==> config.mk <==
export PLATFORM = asap7
export DESIGN_NAME = turn_around_pipe
export DESIGN_NICKNAME = d
export VERILOG_FILES = /design/src/rtl/turn_around_pipe.sv
export SDC_FILE = /design/constraint.sdc
export NUM_CORES = 1
export LEC_CHECK = 0
export BUFFER_PORTS_ARGS = -buffer_cell BUFx2_ASAP7_75t_R
export CAP_MARGIN = 20
export CORE_AREA = 1 1 42.1 42.3
export CORNER = BC
export CTS_CLUSTER_DIAMETER = 5
export DETAILED_ROUTE_END_ITERATION = 16
export DIE_AREA = 0 0 43.1 43.3
export GPL_ROUTABILITY_DRIVEN = 0
export PLACE_DENSITY = 0.6
export SLEW_MARGIN = 20
export SYNTH_ARGS = -nofsm -noshare
export SYNTH_HDL_FRONTEND = slang
export SYNTH_SLANG_ARGS = --single-unit
export TNS_END_PERCENT = 30
==> constraint.sdc <==
# times in ps, capacitances in fF
create_clock -name clk -period 630 [get_ports clk]
set_input_delay 126 -clock clk [delete_from_list [all_inputs] [get_ports clk]]
set_output_delay 126 -clock clk [all_outputs]
set_load 1 [all_outputs]
==> src/rtl/turn_around_pipe.sv <==
// -----------------------------------------------------------------------------
// turn_around_pipe
//
// Purpose:
//   Takes forward beats arriving on dirOneFront_*, decides once per packet
//   whether to admit or drop it, and sends admitted beats back out on
//   dirTwoBack_* after a fixed FWD_DEPTH-cycle register pipeline. Dropped and
//   idle beats leave the pipe as idle beats (Type 0). A separate BWD_DEPTH-stage
//   pipe delays backward instructions from dirTwoBack_Instruction* to
//   dirOneFront_Instruction*. Two counters track packets turned around and
//   packets dropped.
//
// Ports:
//   clk, rstnIn                   clock, asynchronous active-low reset
//   turnEnable                    admit new packets when 1 (sampled on the
//                                 first valid beat of each packet)
//   cntClear                      synchronous clear of both counters
//   dirOneFront_*                 incoming forward beat (Type 0 = idle)
//   dirTwoBack_*                  turned-around beat, FWD_DEPTH cycles later
//   dirTwoBack_Instruction*       incoming backward instruction
//   dirOneFront_Instruction*      backward instruction, BWD_DEPTH cycles later
//   fwdPktCount, dropPktCount     packets forwarded / dropped (wrapping)
//   inPacket                      1 while a multi-beat packet is in progress
// -----------------------------------------------------------------------------
module turn_around_pipe #(
    parameter int DATA_WIDTH                  = 512,
    parameter int STREAM_ID_NUM               = 16,
    parameter int CHUNK_ID_NUM                = 32,
    parameter int CHANNEL_ID_NUM              = 1024,
    parameter int STATE_WIDTH                 = 32,
    parameter int INSTRUCTION_WIDTH           = 2,
    parameter logic [INSTRUCTION_WIDTH-1:0] INSTRUCTION_CMD_IDLE = '0,
    parameter int INSTRUCTION_PARAMETER_WIDTH = 16,
    parameter int FWD_DEPTH                   = 2,
    parameter int BWD_DEPTH                   = 2,
    parameter int COUNT_WIDTH                 = 32,
    localparam int STREAM_ID_WIDTH            = $clog2(STREAM_ID_NUM),
    localparam int CHUNK_ID_WIDTH             = $clog2(CHUNK_ID_NUM),
    localparam int CHANNEL_ID_WIDTH           = $clog2(CHANNEL_ID_NUM)
) (
    input  logic                                   clk,
    input  logic                                   rstnIn,
    input  logic                                   turnEnable,
    input  logic                                   cntClear,

    input  logic [DATA_WIDTH-1:0]                  dirOneFront_Data,
    input  logic [1:0]                             dirOneFront_Type,
    input  logic                                   dirOneFront_Last,
    input  logic [STREAM_ID_WIDTH-1:0]             dirOneFront_StreamID,
    input  logic [CHUNK_ID_WIDTH-1:0]              dirOneFront_ChunkID,
    input  logic [CHANNEL_ID_WIDTH-1:0]            dirOneFront_ChannelID,
    input  logic [STATE_WIDTH-1:0]                 dirOneFront_State,

    output logic [DATA_WIDTH-1:0]                  dirTwoBack_Data,
    output logic [1:0]                             dirTwoBack_Type,
    output logic                                   dirTwoBack_Last,
    output logic [STREAM_ID_WIDTH-1:0]             dirTwoBack_StreamID,
    output logic [CHUNK_ID_WIDTH-1:0]              dirTwoBack_ChunkID,
    output logic [CHANNEL_ID_WIDTH-1:0]            dirTwoBack_ChannelID,
    output logic [STATE_WIDTH-1:0]                 dirTwoBack_State,

    input  logic [INSTRUCTION_WIDTH-1:0]           dirTwoBack_InstructionType,
    input  logic [STREAM_ID_WIDTH-1:0]             dirTwoBack_InstructionStreamID,
    input  logic [CHANNEL_ID_WIDTH-1:0]            dirTwoBack_InstructionChannelID,
    input  logic [INSTRUCTION_PARAMETER_WIDTH-1:0] dirTwoBack_InstructionParameter,

    output logic [INSTRUCTION_WIDTH-1:0]           dirOneFront_InstructionType,
    output logic [STREAM_ID_WIDTH-1:0]             dirOneFront_InstructionStreamID,
    output logic [CHANNEL_ID_WIDTH-1:0]            dirOneFront_InstructionChannelID,
    output logic [INSTRUCTION_PARAMETER_WIDTH-1:0] dirOneFront_InstructionParameter,

    output logic [COUNT_WIDTH-1:0]                 fwdPktCount,
    output logic [COUNT_WIDTH-1:0]                 dropPktCount,
    output logic                                   inPacket
);

    typedef enum logic [1:0] {
        IDLE     = 2'd0,
        FWD_PKT  = 2'd1,
        DROP_PKT = 2'd2
    } state_t;

    typedef struct packed {
        logic [DATA_WIDTH-1:0]       data;
        logic [1:0]                  typ;
        logic                        last;
        logic [STREAM_ID_WIDTH-1:0]  stream_id;
        logic [CHUNK_ID_WIDTH-1:0]   chunk_id;
        logic [CHANNEL_ID_WIDTH-1:0] channel_id;
        logic [STATE_WIDTH-1:0]      state;
    } fwd_beat_t;

    typedef struct packed {
        logic [INSTRUCTION_WIDTH-1:0]           typ;
        logic [STREAM_ID_WIDTH-1:0]             stream_id;
        logic [CHANNEL_ID_WIDTH-1:0]            channel_id;
        logic [INSTRUCTION_PARAMETER_WIDTH-1:0] param;
    } bwd_instr_t;

    state_t     r_state;
    state_t     w_state_next;
    logic       w_valid;
    logic       w_admit;
    logic       w_pass;
    logic       w_fwd_inc;
    logic       w_drop_inc;
    fwd_beat_t  w_beat_in;
    bwd_instr_t w_instr_in;

    fwd_beat_t  r_fwd [FWD_DEPTH];
    bwd_instr_t r_bwd [BWD_DEPTH];

    logic [COUNT_WIDTH-1:0] r_fwd_cnt;
    logic [COUNT_WIDTH-1:0] r_drop_cnt;

    assign w_valid = (dirOneFront_Type != 2'd0);

    // Gate decision and next state. In IDLE the decision comes straight from
    // turnEnable; inside a packet it is frozen by the state itself, so
    // turnEnable changes mid-packet are invisible.
    // NOTE: every output of this block gets a default first so no path leaves
    // it unassigned, which would otherwise infer a latch.
    always_comb begin
        w_admit      = 1'b0;
        w_state_next = r_state;
        case (r_state)
            IDLE:     w_admit = turnEnable;
            FWD_PKT:  w_admit = 1'b1;
            DROP_PKT: w_admit = 1'b0;
            default:  w_admit = 1'b0;
        endcase
        if (w_valid) begin
            if (dirOneFront_Last) begin
                w_state_next = IDLE;
            end else if (r_state == IDLE) begin
                w_state_next = w_admit ? FWD_PKT : DROP_PKT;
            end
        end
    end

    assign w_pass     = w_valid && w_admit;
    assign w_fwd_inc  = w_pass && dirOneFront_Last;
    assign w_drop_inc = w_valid && !w_admit && dirOneFront_Last;

    // Non-admitted beats only need Type forced to 0; the remaining fields are
    // carried unchanged since nothing downstream looks at them.
    always_comb begin
        w_beat_in.data       = dirOneFront_Data;
        w_beat_in.typ        = w_pass ? dirOneFront_Type : 2'd0;
        w_beat_in.last       = dirOneFront_Last;
        w_beat_in.stream_id  = dirOneFront_StreamID;
        w_beat_in.chunk_id   = dirOneFront_ChunkID;
        w_beat_in.channel_id = dirOneFront_ChannelID;
        w_beat_in.state      = dirOneFront_State;
    end

    assign w_instr_in = '{typ:        dirTwoBack_InstructionType,
                          stream_id:  dirTwoBack_InstructionStreamID,
                          channel_id: dirTwoBack_InstructionChannelID,
                          param:      dirTwoBack_InstructionParameter};

    // NOTE: sequential state is written with non-blocking assignments only, so
    // every register samples pre-edge values regardless of statement order.
    always_ff @(posedge clk or negedge rstnIn) begin
        if (!rstnIn) begin
            r_state <= IDLE;
        end else begin
            r_state <= w_state_next;
        end
    end

    // NOTE: the pipeline stages are reset explicitly because a stale non-zero
    // Type left over from before reset would look like a real beat at the output.
    always_ff @(posedge clk or negedge rstnIn) begin
        if (!rstnIn) begin
            for (int i = 0; i < FWD_DEPTH; i++) begin
                r_fwd[i] <= '0;
            end
        end else begin
            r_fwd[0] <= w_beat_in;
            for (int i = 1; i < FWD_DEPTH; i++) begin
                r_fwd[i] <= r_fwd[i-1];
            end
        end
    end

    always_ff @(posedge clk or negedge rstnIn) begin
        if (!rstnIn) begin
            for (int i = 0; i < BWD_DEPTH; i++) begin
                r_bwd[i]     <= '0;
                r_bwd[i].typ <= INSTRUCTION_CMD_IDLE;
            end
        end else begin
            r_bwd[0] <= w_instr_in;
            for (int i = 1; i < BWD_DEPTH; i++) begin
                r_bwd[i] <= r_bwd[i-1];
            end
        end
    end

    // Counters advance on the cycle the Last beat arrives, not when it leaves
    // the pipe. Clear has priority over a simultaneous increment.
    always_ff @(posedge clk or negedge rstnIn) begin
        if (!rstnIn) begin
            r_fwd_cnt  <= '0;
            r_drop_cnt <= '0;
        end else if (cntClear) begin
            r_fwd_cnt  <= '0;
            r_drop_cnt <= '0;
        end else begin
            if (w_fwd_inc) begin
                r_fwd_cnt <= r_fwd_cnt + COUNT_WIDTH'(1);
            end
            if (w_drop_inc) begin
                r_drop_cnt <= r_drop_cnt + COUNT_WIDTH'(1);
            end
        end
    end

    assign dirTwoBack_Data      = r_fwd[FWD_DEPTH-1].data;
    assign dirTwoBack_Type      = r_fwd[FWD_DEPTH-1].typ;
    assign dirTwoBack_Last      = r_fwd[FWD_DEPTH-1].last;
    assign dirTwoBack_StreamID  = r_fwd[FWD_DEPTH-1].stream_id;
    assign dirTwoBack_ChunkID   = r_fwd[FWD_DEPTH-1].chunk_id;
    assign dirTwoBack_ChannelID = r_fwd[FWD_DEPTH-1].channel_id;
    assign dirTwoBack_State     = r_fwd[FWD_DEPTH-1].state;

    assign dirOneFront_InstructionType      = r_bwd[BWD_DEPTH-1].typ;
    assign dirOneFront_InstructionStreamID  = r_bwd[BWD_DEPTH-1].stream_id;
    assign dirOneFront_InstructionChannelID = r_bwd[BWD_DEPTH-1].channel_id;
    assign dirOneFront_InstructionParameter = r_bwd[BWD_DEPTH-1].param;

    assign fwdPktCount  = r_fwd_cnt;
    assign dropPktCount = r_drop_cnt;
    assign inPacket     = (r_state != IDLE);

endmodule

# Yosys cells after proc, flatten, opt, wreduce, memory -nomap -nowiden

Index checks and enable logic that the tools add are counted.

Mux-type cells: 9
Add/subtract/negate cells: 2
Reductions and logical operators: 12
Equality and inequality tests: 1

Operators with widths:

| cell                                                             | number |
|---|---|
| 32-bit 2-to-1 mux                                                | 4 |
| 32-bit by 1-bit adder with 32-bit output (second input constant) | 2 |
| 2-bit nonzero test                                               | 5 |
| 2-bit 2-to-1 mux                                                 | 4 |
| 1-bit logical AND                                                | 4 |
| 2-bit by 1-bit == test with 1-bit output (second input constant) | 1 |
| 2-bit logical NOT                                                | 1 |
| 1-bit case mux with 2 select lines                               | 1 |
| 2-bit AND reduction                                              | 1 |
| 1-bit logical NOT                                                | 1 |

Bits of input ports: 602
Output and inout port bits: 663
Flip-flop bits (word level): 1262
Word-level logic and storage cells: 49

# Longest topological paths before layout

Gate-level depths: netlist of run 1.

Depth in word-level cells: 7
Depth in mapped cells: 7
Depth with buffers taken out: 5

# Worst setup path before layout of run 1

No wires, ideal clock.

Kind: input port to flip-flop
Start: in turnEnable
End: reg r_drop_cnt[18], in the netlist dropPktCount[18]
Slack: 366.9 ps
Path buffers: 2
Required time: 614.7 ps
Arrival time: 247.8 ps
Setup time: 15.3 ps
Cell stages on the path: 6
Path through: OA21x2 BUFx2 OR4x2 BUFx6f OR3x1 AOI21x1

Word-level cells in the longest chain between the ends: 5

Ends and longest elaborated chain:

| what                                | RTL line | source |
|---|---|---|
| start: declaration                  | 43       | `input logic turnEnable,` |
| 1-bit case mux with 2 select lines  | 126      | `case (r_state)` |
| 1-bit logical NOT                   | 143      | `assign w_drop_inc = w_valid && !w_admit && dirOneFront_Last;` |
| 1-bit logical AND (2 in a row)      | 143      |  |
| 2-bit nonzero test (no source line) | --       |  |
| end signal: assignment              | 215      | `r_drop_cnt <= r_drop_cnt + COUNT_WIDTH'(1);` |
| end: declaration                    | 114      | `logic [COUNT_WIDTH-1:0] r_drop_cnt;` |

No other way between the ends.
A chain may end at the register's enable or synchronous reset.

# Worst setup path after layout of run 1

Start: reg r_drop_cnt[20], in the netlist dropPktCount[20]
End: out dropPktCount[20]

RTL lines:

| what             | RTL line | source |
|---|---|---|
| end: declaration | 73       | `output logic [COUNT_WIDTH-1:0] dropPktCount,` |

No word-level cell between the ends.

==> summary.md, run 1 <==
| Metric | Value |
|---|---|
| Status | `completed` |
| Leakage Power | `312 nW` |
| Cell variety after synth | `28` |
| Worst-path maximum fanout | `6` |
| GRT overflow | `0` |
| Vias | `33600` |
| Max Clk Rate | `3.15 GHz` |
| Clock sinks | `1262` |
| Hold EP | `dirTwoBack_Data[96]$_DFF_PN0_` |
| Setup Fix Bufs, Post-CTS | `0` |
| Core area | `1680 sq um` |
| Tot GR Track Use | `0.0896` |
| PwrDens | `8710 nW/um^2` |
| ANT nets after route | `0` |
| Tot Pwr | `0.00692 W` |
| Count of warnings emitted by yosys | `1` |
| WHS Path Cells | `1` |
| Via density | `5.59` |
| CP endpoint kind | `output port` |
| Top Metal Used | `M7` |
| Largest net degree at the start of global routing | `171` |
| Initial Util | `0.361` |
| H-tree Lvls | `4` |
| Number of fill cells in the layout | `7878` |
| R2R Setup Slk | `380 ps` |
| CTS Buf Count | `140` |
| Final setup TNS | `0 ps` |
| TritonRoute pass-1 iters | `4` |
| Fraction of the yosys area taken by sequential cells | `0.786` |
| Cell Area, Placed | `725 sq um` |
| Final setup margin | `312 ps` |
| Measured slew at the worst slew-check pin | `266 ps` |
| Hold_sp | `r_fwd[716]$_DFF_PN0_` |
| IO Port Bufs | `1264` |
| M2 WL | `3950 microns` |
| Area delta synth->final | `30.5%` |
| Slew Limit Fails | `0` |
| FF+latch area | `478 sq um` |
| DRC | `0` |
| Worst-path clk slew | `9 ps` |
| Cells after synthesis | `3429` |
| Post-DR wirelength/cell | `2.35 microns` |
| Reg2reg start | `dropPktCount[2]$_DFFE_PN0P_` |
| Site Rows | `152` |
| Reg2reg end | `dropPktCount[26]$_DFFE_PN0P_` |
| # IOs | `1265` |
| Resize count post-CTS | `0` |
| Die H | `43.3 microns` |
| CP required | `504 ps` |
| Share of layout cells above drive strength 1 | `0.292` |
| Wire length on M4 | `2410 microns` |
| Diode count | `0` |
| Setup Skew | `12.7 ps` |
| Crit path DAT | `192 ps` |
| M3 WL | `5950 microns` |
| First-pass GRT wire length | `19900 microns` |
| Type of origin of the critical path | `flop` |
| Die ar. | `1870 sq um` |
| Crit path kind | `flop to output port` |
| Vias in the first global route | `31900` |
| Root buf cell | `BUFx8` |
| Syn_area_per_cell | `0.178 sq um` |
| Worst skew pair latency | `98 ps` |
| Fin. Hold Viols | `0` |
| Worst r2r path cells | `5` |
| VDD IR max | `3.91 mV` |
| Hold-fix buffers, CTS | `0` |
| DP Wirelength | `11400 microns` |
| DP Worst Slack | `317 ps` |
| Synth Cell Area | `609 sq um` |
| Die X | `43.1 microns` |
| # setup viols final | `0` |
| Finished Core Util | `0.472` |
| CTS tree | `done` |
| #FFs+latches synth | `1262` |
| Slew margin rel. | `0.168` |
| Maxcap violations | `0` |
| Final wirelength | `14100 microns` |
| Net total in the final layout | `6110` |
| RSZ-0062 raised after global routing | `no` |
| Initial DRC count | `952` |
| Final instance area | `795 sq um` |
| Tmin final | `318 ps` |
| Area occupied by multi-input gates | `29.7 sq um` |
| CTS Buffer Depth | `3` |
| Hold Path Class | `flop to flop` |
| Tcrit/Tclk final | `0.505` |
[how the worst max path moves through the flow]
stage	start	endpoint	slack [ps]	cells past startpoint
floorplan	turnEnable	dropPktCount[18]$_DFFE_PN0P_	367	6
global placement	dirOneFront_Type[0]	fwdPktCount[18]$_DFFE_PN0P_	316	6
detailed placement	dirOneFront_Type[0]	fwdPktCount[18]$_DFFE_PN0P_	317	6
CTS	dropPktCount[20]$_DFFE_PN0P_	dropPktCount[20]	292	2
global route	dropPktCount[8]$_DFFE_PN0P_	dropPktCount[8]	298	2
finish	dropPktCount[20]$_DFFE_PN0P_	dropPktCount[20]	312	2
[layer usage]
metal  vias up  GRT usage
M2       18000      0.168
M6           2          0
M4        1021     0.0630
M3        2831      0.156
M7           -          0
M1       11700          -
M5           4     0.0666
[synthesized netlist by cell type]
cell type | count | area [sq um]
OA21x2 | 13 | 1.33
OR3x2 | 2 | 0.204
OA31x2 | 3 | 0.656
AND2x2 | 22 | 1.92
OR3x4 | 4 | 0.525
NOR2x1 | 8 | 0.700
NOR3x1 | 3 | 0.481
AO211x2 | 1 | 0.233
OR5x1 | 17 | 1.98
AND4x1 | 4 | 0.408
AND3x1 | 34 | 2.97
AND5x1 | 1 | 0.117
DFFASRHQNx1 | 1262 | 478
BUFx2 | 612 | 44.6
OAI21x1 | 17 | 1.98
BUFx6f | 2 | 0.292
OR2x2 | 17 | 1.49
AOI21x1 | 7 | 0.816
OA211x2 | 3 | 0.350
OR3x1 | 48 | 4.20
TIEHIx1 | 1 | 0.0437
AO21x1 | 10 | 0.875
OR4x2 | 1 | 0.117
OR4x1 | 30 | 3.06
XNOR2x2 | 20 | 3.21
INVx1 | 1272 | 55.6
AO31x2 | 5 | 1.17
NAND2x1 | 10 | 0.875
[kinds of logic (layout without fill, tap and decap cells)]
group                     Yosys count  in the layout  share of synthesized area
AOI/OAI and AO/OA                  59             59                     0.0122
buffers and inverters            1886           2821                      0.165
other                               1           1262                  0.0000719
and+or+nand+nor                   201            201                     0.0313
DFF                              1262           1262                      0.786
xor gates and xnor gates           20             20                    0.00527
[power breakdown]
part	leakage [nW]	switching, W	internal (W)
Sequential	149	0.0000491	0.00250
Combinational	103	0.000260	0.000161
Clock	60.4	0.00153	0.00243
[final cells by class]
cell class / instances / share of cell area
flip-flops and latches: 1262 / 0.602
clock inverters: 84 / 0.0217
inverters: 1272 / 0.0700
repair buffers: 1290 / 0.121
multi-input cells: 280 / 0.0373
clock buffers: 175 / 0.0648
well taps: 381 / 0.0140
tie cells: 1262 / 0.0695
[worst max-delay path: stages (launching register included)]
cell,delay [ps]
DFFASRHQNx1,57
INVx1,21
BUFx2,20
[registers in the layout (all words and copies together) (netlist names), 5 cells and up]
signal / cells
r_bwd: 32
dirTwoBack_ChunkID: 5
dropPktCount: 32
dirTwoBack_Data: 512
dirOneFront_InstructionParameter: 16
dirOneFront_InstructionChannelID: 10
dirTwoBack_ChannelID: 10
fwdPktCount: 32
r_fwd: 566
dirTwoBack_State: 32
[layout by cell type (no fill, tap or decap), types with 17 or more instances in the layout]
cell and n:
BUFx2 1271, BUFx16f 144, OR2x2 17, XNOR2x2 20
DFFASRHQNx1 1262, OR4x1 30, OAI21x1 17, INVx5 21
AND2x2 22, TIEHIx1 1262, AND3x1 34, INVx1 1272
OR3x1 48, OR5x1 17
[through the flow]
stage	std cells	hold WS, ps
after CTS	6004	7.51
after global routing	6006	17.2
final	6006	20.9
after floorplan	4690	30.8
after detailed placement	5745	31.1
after global placement	5745	30.8
Power figures use the tool's default switching activity.
==> run 2: changes to the inputs <==
CORE_AREA = 1 1 42.4 42.6   (was 1 1 42.1 42.3)
DIE_AREA = 0 0 43.4 43.6   (was 0 0 43.1 43.3)
PLACE_DENSITY = 0.62   (was 0.6)
clock period = 290 ps   (was 630 ps; I/O delays follow)
==> run 2 against run 1 <==
Net effect:
- the run now ends with hold timing unresolved
- via count rose by 47%
- first-iteration DRC count up 37%
- sequential cell count unchanged
- global-route usage rose by 0.70 points
- final cell count increased by 45%
- combinational power rose to 4.3 times the previous value
- worst hold slack lost 28 ps
- sequential share of layout area is 12 points lower
- clock skew increased by 17 ps
- design area is 24% higher
- largest cell class unchanged
- highest routed layer is now M6
==> summary.md, run 2 (synthesis gave the netlist of run 1 again) <==
| Metric | Value |
|---|---|
| Status | `finished, violations left (was completed)` |
| Failing checks | `hold timing` |
| Final setup TNS | `0 ps (unchanged)` |
| DP Worst Slack | `45.9 ps (was 317 ps)` |
| CTS Buffer Depth | `3 (unchanged)` |
| WHS Path Cells | `3 (was 1)` |
| Max Clk Rate | `3.80 GHz` |
| Core area | `1710 sq um (was 1680 sq um)` |
| Final wirelength | `19900 microns (was 14100 microns)` |
| Final instance area | `988 sq um (was 795 sq um)` |
| Most frequent cells in the layout | `3928 x BUFx2, 1272 x INVx1, 1262 x DFFASRHQNx1, 1262 x TIEHIx1, 146 x BUFx16f (was 1272 x INVx1, 1271 x BUFx2, 1262 x DFFASRHQNx1, 1262 x TIEHIx1, 144 x BUFx16f)` |
| Fin. Hold Viols | `36 (was 0)` |
| Type of origin of the critical path | `flop (unchanged)` |
| Layer with the highest usage | `M3 (was M2)` |
| Worst path bufs/invs | `0 (was 2)` |
| GRT overflow | `0 (unchanged)` |
| VDD IR max | `9.76 mV (was 3.91 mV)` |
| Tmin final | `263 ps` |
| Tot GR Track Use | `0.0966 (was 0.0896)` |
| FF+latch area | `478 sq um (unchanged)` |
| Most common cell after layout, fill and taps aside | `BUFx2 (was INVx1)` |
| M3 GRT Util | `0.199 (was 0.156)` |
| R2R Setup Slk | `27 ps (was 380 ps)` |
| Vias | `49200 (was 33600)` |
| IO Port Bufs | `1264 (unchanged)` |
| Crit path kind | `flop to flop (was flop to output port)` |
| Cell Area, Placed | `726 sq um (was 725 sq um)` |
| Hold EP | `r_fwd[611]$_DFF_PN0_ (was dirTwoBack_Data[96]$_DFF_PN0_)` |
| Global-route M4 utilization | `0.0602 (was 0.0630)` |
| TritonRoute pass-1 iters | `4 (unchanged)` |
| Die X | `43.4 microns (was 43.1 microns)` |
| Die ar. | `1890 sq um (was 1870 sq um)` |
| Worst r2r path cells | `5 (unchanged)` |
| Hold Path Class | `input pin to flop (was flop to flop)` |
| CTS Buf Count | `141 (was 140)` |
| Site Rows | `153 (was 152)` |
| ANT nets after route | `0 (unchanged)` |
| Diode count | `0 (unchanged)` |
| Largest register FFs | `566 (unchanged)` |
| DP Wirelength | `11400 microns (about the same)` |
| H-tree Lvls | `4 (unchanged)` |
| Area delta synth->final | `62.3% (was 30.5%)` |
| PwrDens | `16100 nW/um^2 (was 8710 nW/um^2)` |
| Hold_sp | `dirOneFront_ChunkID[3] (was r_fwd[716]$_DFF_PN0_)` |
| Via density | `5.67 (was 5.59)` |
| Clock sinks | `1262 (unchanged)` |
| Tcrit/Tclk final | `0.908` |
| # IOs | `1265 (unchanged)` |
| Post-DR wirelength/cell | `2.29 microns (was 2.35 microns)` |
| Slew margin rel. | `0.387 (was 0.168)` |
| Vias in the first global route | `39000 (was 31900)` |
| Critical-path cell list | `OR5x1, OR2x2, OR4x2, OR3x4, AOI21x1 (was INVx1, BUFx2)` |
| Setup Skew | `29.7 ps (was 12.7 ps)` |
| Cell with the largest stage delay on the worst path | `OR4x2 (was DFFASRHQNx1)` |
| Reg2reg start | `dropPktCount[3]$_DFFE_PN0P_ (was dropPktCount[2]$_DFFE_PN0P_)` |
| Biggest register | `r_fwd (unchanged)` |
| Delay-heaviest family, CP | `simple AND/OR/NAND/NOR gates (was flip-flops)` |
| CP endpoint kind | `flop (was output port)` |
| Worst skew pair latency | `113 ps (was 98 ps)` |
| CTS tree | `done (unchanged)` |
| Leakage Power | `427 nW (was 312 nW)` |
| RSZ-0062 raised after global routing | `no (unchanged)` |
| Slew Limit Fails | `0 (unchanged)` |
| First-pass GRT wire length | `22400 microns (was 19900 microns)` |
| Maxcap violations | `0 (unchanged)` |
| Share of layout cells above drive strength 1 | `0.520 (was 0.292)` |
| Tot Pwr | `0.0159 W (was 0.00692 W)` |
| Crit path DAT | `335 ps (was 192 ps)` |
| Measured slew at the worst slew-check pin | `196 ps (was 266 ps)` |
| Worst-path maximum fanout | `14 (was 6)` |
| # setup viols final | `0 (unchanged)` |
| Initial Util | `0.356 (was 0.361)` |
| Largest net degree at the start of global routing | `101 (was 171)` |
| Worst-path clk slew | `12 ps (was 9 ps)` |
| Final setup margin | `26.8 ps (was 312 ps)` |
| CP required | `362 ps (was 504 ps)` |
| Die H | `43.6 microns (was 43.3 microns)` |
| Area occupied by multi-input gates | `29.7 sq um (unchanged)` |
| Number of fill cells in the layout | `5937 (was 7878)` |
| Net total in the final layout | `8782 (was 6110)` |
| Reg2reg end | `dropPktCount[26]$_DFFE_PN0P_ (unchanged)` |
| Root buf cell | `BUFx8 (unchanged)` |
| Grt M2 use | `0.176 (was 0.168)` |
| Final hold slack | `-7.21 ps (was 20.9 ps)` |
| DRC | `0 (unchanged)` |
| Slowest stage delay, CP | `55 ps (was 57 ps)` |
| Initial DRC count | `1308 (was 952)` |
| Setup Fix Bufs, Post-CTS | `0 (unchanged)` |
[run 2: cell types whose count changed in the layout (fill, tap and decap cells not counted), sizes merged]
cell,delta
CKINVDC,-1
BUF,+2663
INV,+10
[run 2: worst max-delay path by stage]
stage / endpoint / from / slack [ps] / cells after the start
after floorplan: dropPktCount[22]$_DFFE_PN0P_ / dropPktCount[2]$_DFFE_PN0P_ / 65 / 7
after detailed placement: dropPktCount[12]$_DFFE_PN0P_ / dropPktCount[2]$_DFFE_PN0P_ / 46 / 5
final: dropPktCount[26]$_DFFE_PN0P_ / dropPktCount[3]$_DFFE_PN0P_ / 27 / 5
after CTS: fwdPktCount[14] / fwdPktCount[14]$_DFFE_PN0P_ / 20 / 2
after global placement: dropPktCount[12]$_DFFE_PN0P_ / dropPktCount[2]$_DFFE_PN0P_ / 47 / 5
after global routing: dropPktCount[26]$_DFFE_PN0P_ / dropPktCount[2]$_DFFE_PN0P_ / 25 / 5
[run 2: repair_timing]
item	4_1_cts	5_1_grt
hold buffers	1208	1448
hold endpoints to repair	857	597
gates resized for setup	0	0
setup endpoints to repair	0	0
[run 2: metal layers]
| layer | vias to the layer above | routed length (microns) |
|---|---|---|
| M2 | 26000 | 4840 |
| M4 | 1150 | 3120 |
| M7 | - | 0 |
| M5 | 10 | 1410 |
| M1 | 17000 | - |
| M6 | 0 | 2 |
| M3 | 5037 | 10500 |
[run 2: power breakdown]
| group | switching (W) | total, W | internal [W] |
|---|---|---|---|
| logic | 0.000848 | 0.00180 | 0.000947 |
| clock network | 0.00347 | 0.00859 | 0.00512 |
| registers | 0.000127 | 0.00555 | 0.00543 |
[run 2: worst min-delay path: cells and delay by family]
family	cells	cell delay [ps]
buffers and inverters	3	35
[run 2: through the flow]
stage	util	std cells	hold WS, ps
floorplan	-	4690	30.8
global placement	0.425	5763	30.8
detailed placement	0.425	5763	31.1
CTS	0.516	7231	-65.9
global route	0.578	8680	-18.0
finish	0.578	8680	-7.21
[run 2: final cells by class]
class | count | share of cell area
tie cells | 1262 | 0.0559
inverters | 1272 | 0.0563
well taps | 383 | 0.0113
flip-flops and latches | 1262 | 0.484
clock inverters | 93 | 0.0177
repair buffers | 3961 | 0.294
clock buffers | 167 | 0.0504
multi-input cells | 280 | 0.0300
==> run 3: changes to the inputs <==
CAP_MARGIN = 40   (was 20)
PLACE_DENSITY = 0.73   (was 0.62)
==> run 3 against run 2 <==
Net effect:
- the run now ends clean
- design area decreased by 1.6%
- critical path type unchanged
- clock skew fell by 16 ps
- largest cell class unchanged
- sequential power about the same
- die area stayed put
- maximum frequency increased by 1.5%
- worst hold slack improved by 11 ps
- combinational power about the same
- critical path depth rose by 1
- register-to-register slack gained 4 ps
- final cell count down 2.7%
- setup slack better by 4.0 ps
==> summary.md, run 3 (synthesis gave the netlist of run 1 again) <==
| Metric | Value |
|---|---|
| Status | `completed (was finished, violations left)` |
| Crit path DAT | `335 ps (about the same)` |
| Worst-path maximum fanout | `14 (unchanged)` |
| R2R Setup Slk | `31 ps (was 27 ps)` |
| Vias in the first global route | `40700 (was 39000)` |
| Via density | `6.01 (was 5.67)` |
| DP Wirelength | `11500 microns (was 11400 microns)` |
| Setup Fix Bufs, Post-CTS | `0 (unchanged)` |
| Die X | `43.4 microns (unchanged)` |
| Setup Skew | `13.7 ps (was 29.7 ps)` |
| Vias | `50800 (was 49200)` |
| Most common cell after layout, fill and taps aside | `BUFx2 (unchanged)` |
| Final wirelength | `21900 microns (was 19900 microns)` |
| Global-route M4 utilization | `0.0565 (was 0.0602)` |
| GRT overflow | `0 (unchanged)` |
| Clock sinks | `1262 (unchanged)` |
| Core area | `1710 sq um (unchanged)` |
| Crit path kind | `flop to flop (unchanged)` |
| VDD IR max | `8.04 mV (was 9.76 mV)` |
| DRC | `0 (unchanged)` |
| M3 GRT Util | `0.226 (was 0.199)` |
| FF+latch area | `478 sq um (unchanged)` |
| Diode count | `0 (unchanged)` |
| Initial DRC count | `1442 (was 1308)` |
| TritonRoute pass-1 iters | `5 (was 4)` |
| # IOs | `1265 (unchanged)` |
| WHS Path Cells | `5 (was 3)` |
| Die H | `43.6 microns (unchanged)` |
| Cell with the largest stage delay on the worst path | `OR4x2 (unchanged)` |
| Measured slew at the worst slew-check pin | `148 ps (was 196 ps)` |
| Type of origin of the critical path | `flop (unchanged)` |
| Worst skew pair latency | `101 ps (was 113 ps)` |
| First-pass GRT wire length | `24500 microns (was 22400 microns)` |
| Site Rows | `153 (unchanged)` |
| Slew Limit Fails | `0 (unchanged)` |
| Layer with the highest usage | `M3 (unchanged)` |
| Hold Path Class | `input pin to flop (unchanged)` |
| Resize count post-CTS | `0 (unchanged)` |
| Fin. Hold Viols | `0 (was 36)` |
| Most frequent cells in the layout | `3710 x BUFx2, 1272 x INVx1, 1262 x DFFASRHQNx1, 1262 x TIEHIx1, 133 x BUFx16f (was 3928 x BUFx2, 1272 x INVx1, 1262 x DFFASRHQNx1, 1262 x TIEHIx1, 146 x BUFx16f)` |
| Slowest stage delay, CP | `55 ps (about the same)` |
| Largest register FFs | `566 (unchanged)` |
| Combinational power share | `0.113 (about the same)` |
| CTS tree | `done (unchanged)` |
| Slew margin rel. | `0.539 (was 0.387)` |
| Net total in the final layout | `8555 (was 8782)` |
| Number of fill cells in the layout | `5666 (was 5937)` |
| CP required | `365 ps (was 362 ps)` |
| IO Port Bufs | `1264 (unchanged)` |
| Root buf cell | `BUFx8 (unchanged)` |
| Hold-fix buffers, CTS | `1204 (was 1208)` |
| Switch Pwr | `0.00451 W (was 0.00445 W)` |
| Die ar. | `1890 sq um (unchanged)` |
| CP endpoint kind | `flop (unchanged)` |
| Initial Util | `0.356 (unchanged)` |
| Post-DR wirelength/cell | `2.59 microns (was 2.29 microns)` |
| Largest net degree at the start of global routing | `81 (was 101)` |
| RSZ-0062 raised after global routing | `no (unchanged)` |
| PwrDens | `16200 nW/um^2 (was 16100 nW/um^2)` |
| ANT nets after route | `0 (unchanged)` |
| Maxcap violations | `0 (unchanged)` |
| Hold_sp | `dirOneFront_Data[355] (was dirOneFront_ChunkID[3])` |
| Tcrit/Tclk final | `0.894 (was 0.908)` |
| Share of layout cells above drive strength 1 | `0.506 (was 0.520)` |
| Int Power | `0.0112 W (was 0.0115 W)` |
| Area occupied by multi-input gates | `29.7 sq um (unchanged)` |
| Reg2reg start | `dropPktCount[2]$_DFFE_PN0P_ (was dropPktCount[3]$_DFFE_PN0P_)` |
| Max Clk Rate | `3.86 GHz (was 3.80 GHz)` |
| Cell Area, Placed | `727 sq um (was 726 sq um)` |
| Reg2reg end | `dropPktCount[22]$_DFFE_PN0P_ (was dropPktCount[26]$_DFFE_PN0P_)` |
| Hold EP | `r_fwd[975]$_DFF_PN0_ (was r_fwd[611]$_DFF_PN0_)` |
| Worst r2r path cells | `6 (was 5)` |
| Final instance area | `972 sq um (was 988 sq um)` |
| Biggest register | `r_fwd (unchanged)` |
| Leakage Power | `416 nW (was 427 nW)` |
| Area delta synth->final | `59.7% (was 62.3%)` |
| Critical-path cell list | `OR5x1, OR2x2, OR4x2, OR3x1, AOI21x1, BUFx2 (was OR5x1, OR2x2, OR4x2, OR3x4, AOI21x1)` |
| Switching share of total power | `0.287 (was 0.279)` |
| Worst-path clk slew | `15 ps (was 12 ps)` |
| Clock Power Share | `0.534 (was 0.539)` |
| Tot GR Track Use | `0.106 (was 0.0966)` |
| Tmin final | `259 ps (was 263 ps)` |
| Final setup TNS | `0 ps (unchanged)` |
| H-tree Lvls | `4 (unchanged)` |
| CTS Buf Count | `132 (was 141)` |
| Grt M2 use | `0.193 (was 0.176)` |
| # setup viols final | `0 (unchanged)` |
| Seq pwr share | `0.354 (was 0.348)` |
| CTS Buffer Depth | `3 (unchanged)` |
## run 3: how the worst max path moves through the flow
stage / cells past startpoint / slack [ps] / startpoint / endpoint
floorplan: 7 / 65 / dropPktCount[2]$_DFFE_PN0P_ / dropPktCount[22]$_DFFE_PN0P_
global placement: 6 / 47 / dirOneFront_Type[0] / fwdPktCount[18]$_DFFE_PN0P_
detailed placement: 6 / 43 / dirOneFront_Type[0] / fwdPktCount[18]$_DFFE_PN0P_
CTS: 2 / 24 / dropPktCount[20]$_DFFE_PN0P_ / dropPktCount[20]
global route: 6 / 27 / dropPktCount[2]$_DFFE_PN0P_ / dropPktCount[22]$_DFFE_PN0P_
finish: 6 / 31 / dropPktCount[2]$_DFFE_PN0P_ / dropPktCount[22]$_DFFE_PN0P_
## run 3: power by group through the flow
stage                     registers, W  logic [W]  clock network [W]
after CTS                      0.00554    0.00129            0.00825
after global placement         0.00562   0.000914                  0
final                          0.00556    0.00177            0.00838
after global routing           0.00556    0.00183            0.00858
after detailed placement       0.00563   0.000922                  0
after floorplan                0.00561   0.000495                  0
## run 3: layer usage
layer  vias up  wire length (microns)
M7           -                      8
M6           4                     15
M5          22                   1650
M4        1226                   3560
M3        6144                  11500
M2       26800                   5150
M1       16600                      -
## run 3: critical path, delay by kind of cell, from the launching register on
family	cells	cell delay (ps)
AND/OR/NAND/NOR	4	157
flip-flops	1	52
buffers and inverters	1	15
AO/OA/AOI/OAI	1	9
## run 3: cell type report
cell class / count / share of cell area
clock inverter: 85 / 0.0203
multi-input combinational: 280 / 0.0305
inverter: 1272 / 0.0572
tie: 1262 / 0.0568
tap: 383 / 0.0115
clock buffer: 159 / 0.0483
timing repair buffer: 3743 / 0.283
sequential: 1262 / 0.492
## run 3: stage by stage
step / hold slack (ps) / setup slack, ps / util / total power, W / instances
after floorplan: 30.8 / 64.5 / - / 0.00610 / 4690
after detailed placement: 31.1 / 42.8 / 0.426 / 0.00655 / 5762
after global routing: -4.18 / 26.8 / 0.569 / 0.0160 / 8446
final: 3.86 / 30.8 / 0.569 / 0.0157 / 8446
after global placement: 30.8 / 47.3 / 0.426 / 0.00654 / 5762
after CTS: -36.5 / 24.3 / 0.516 / 0.0151 / 7210
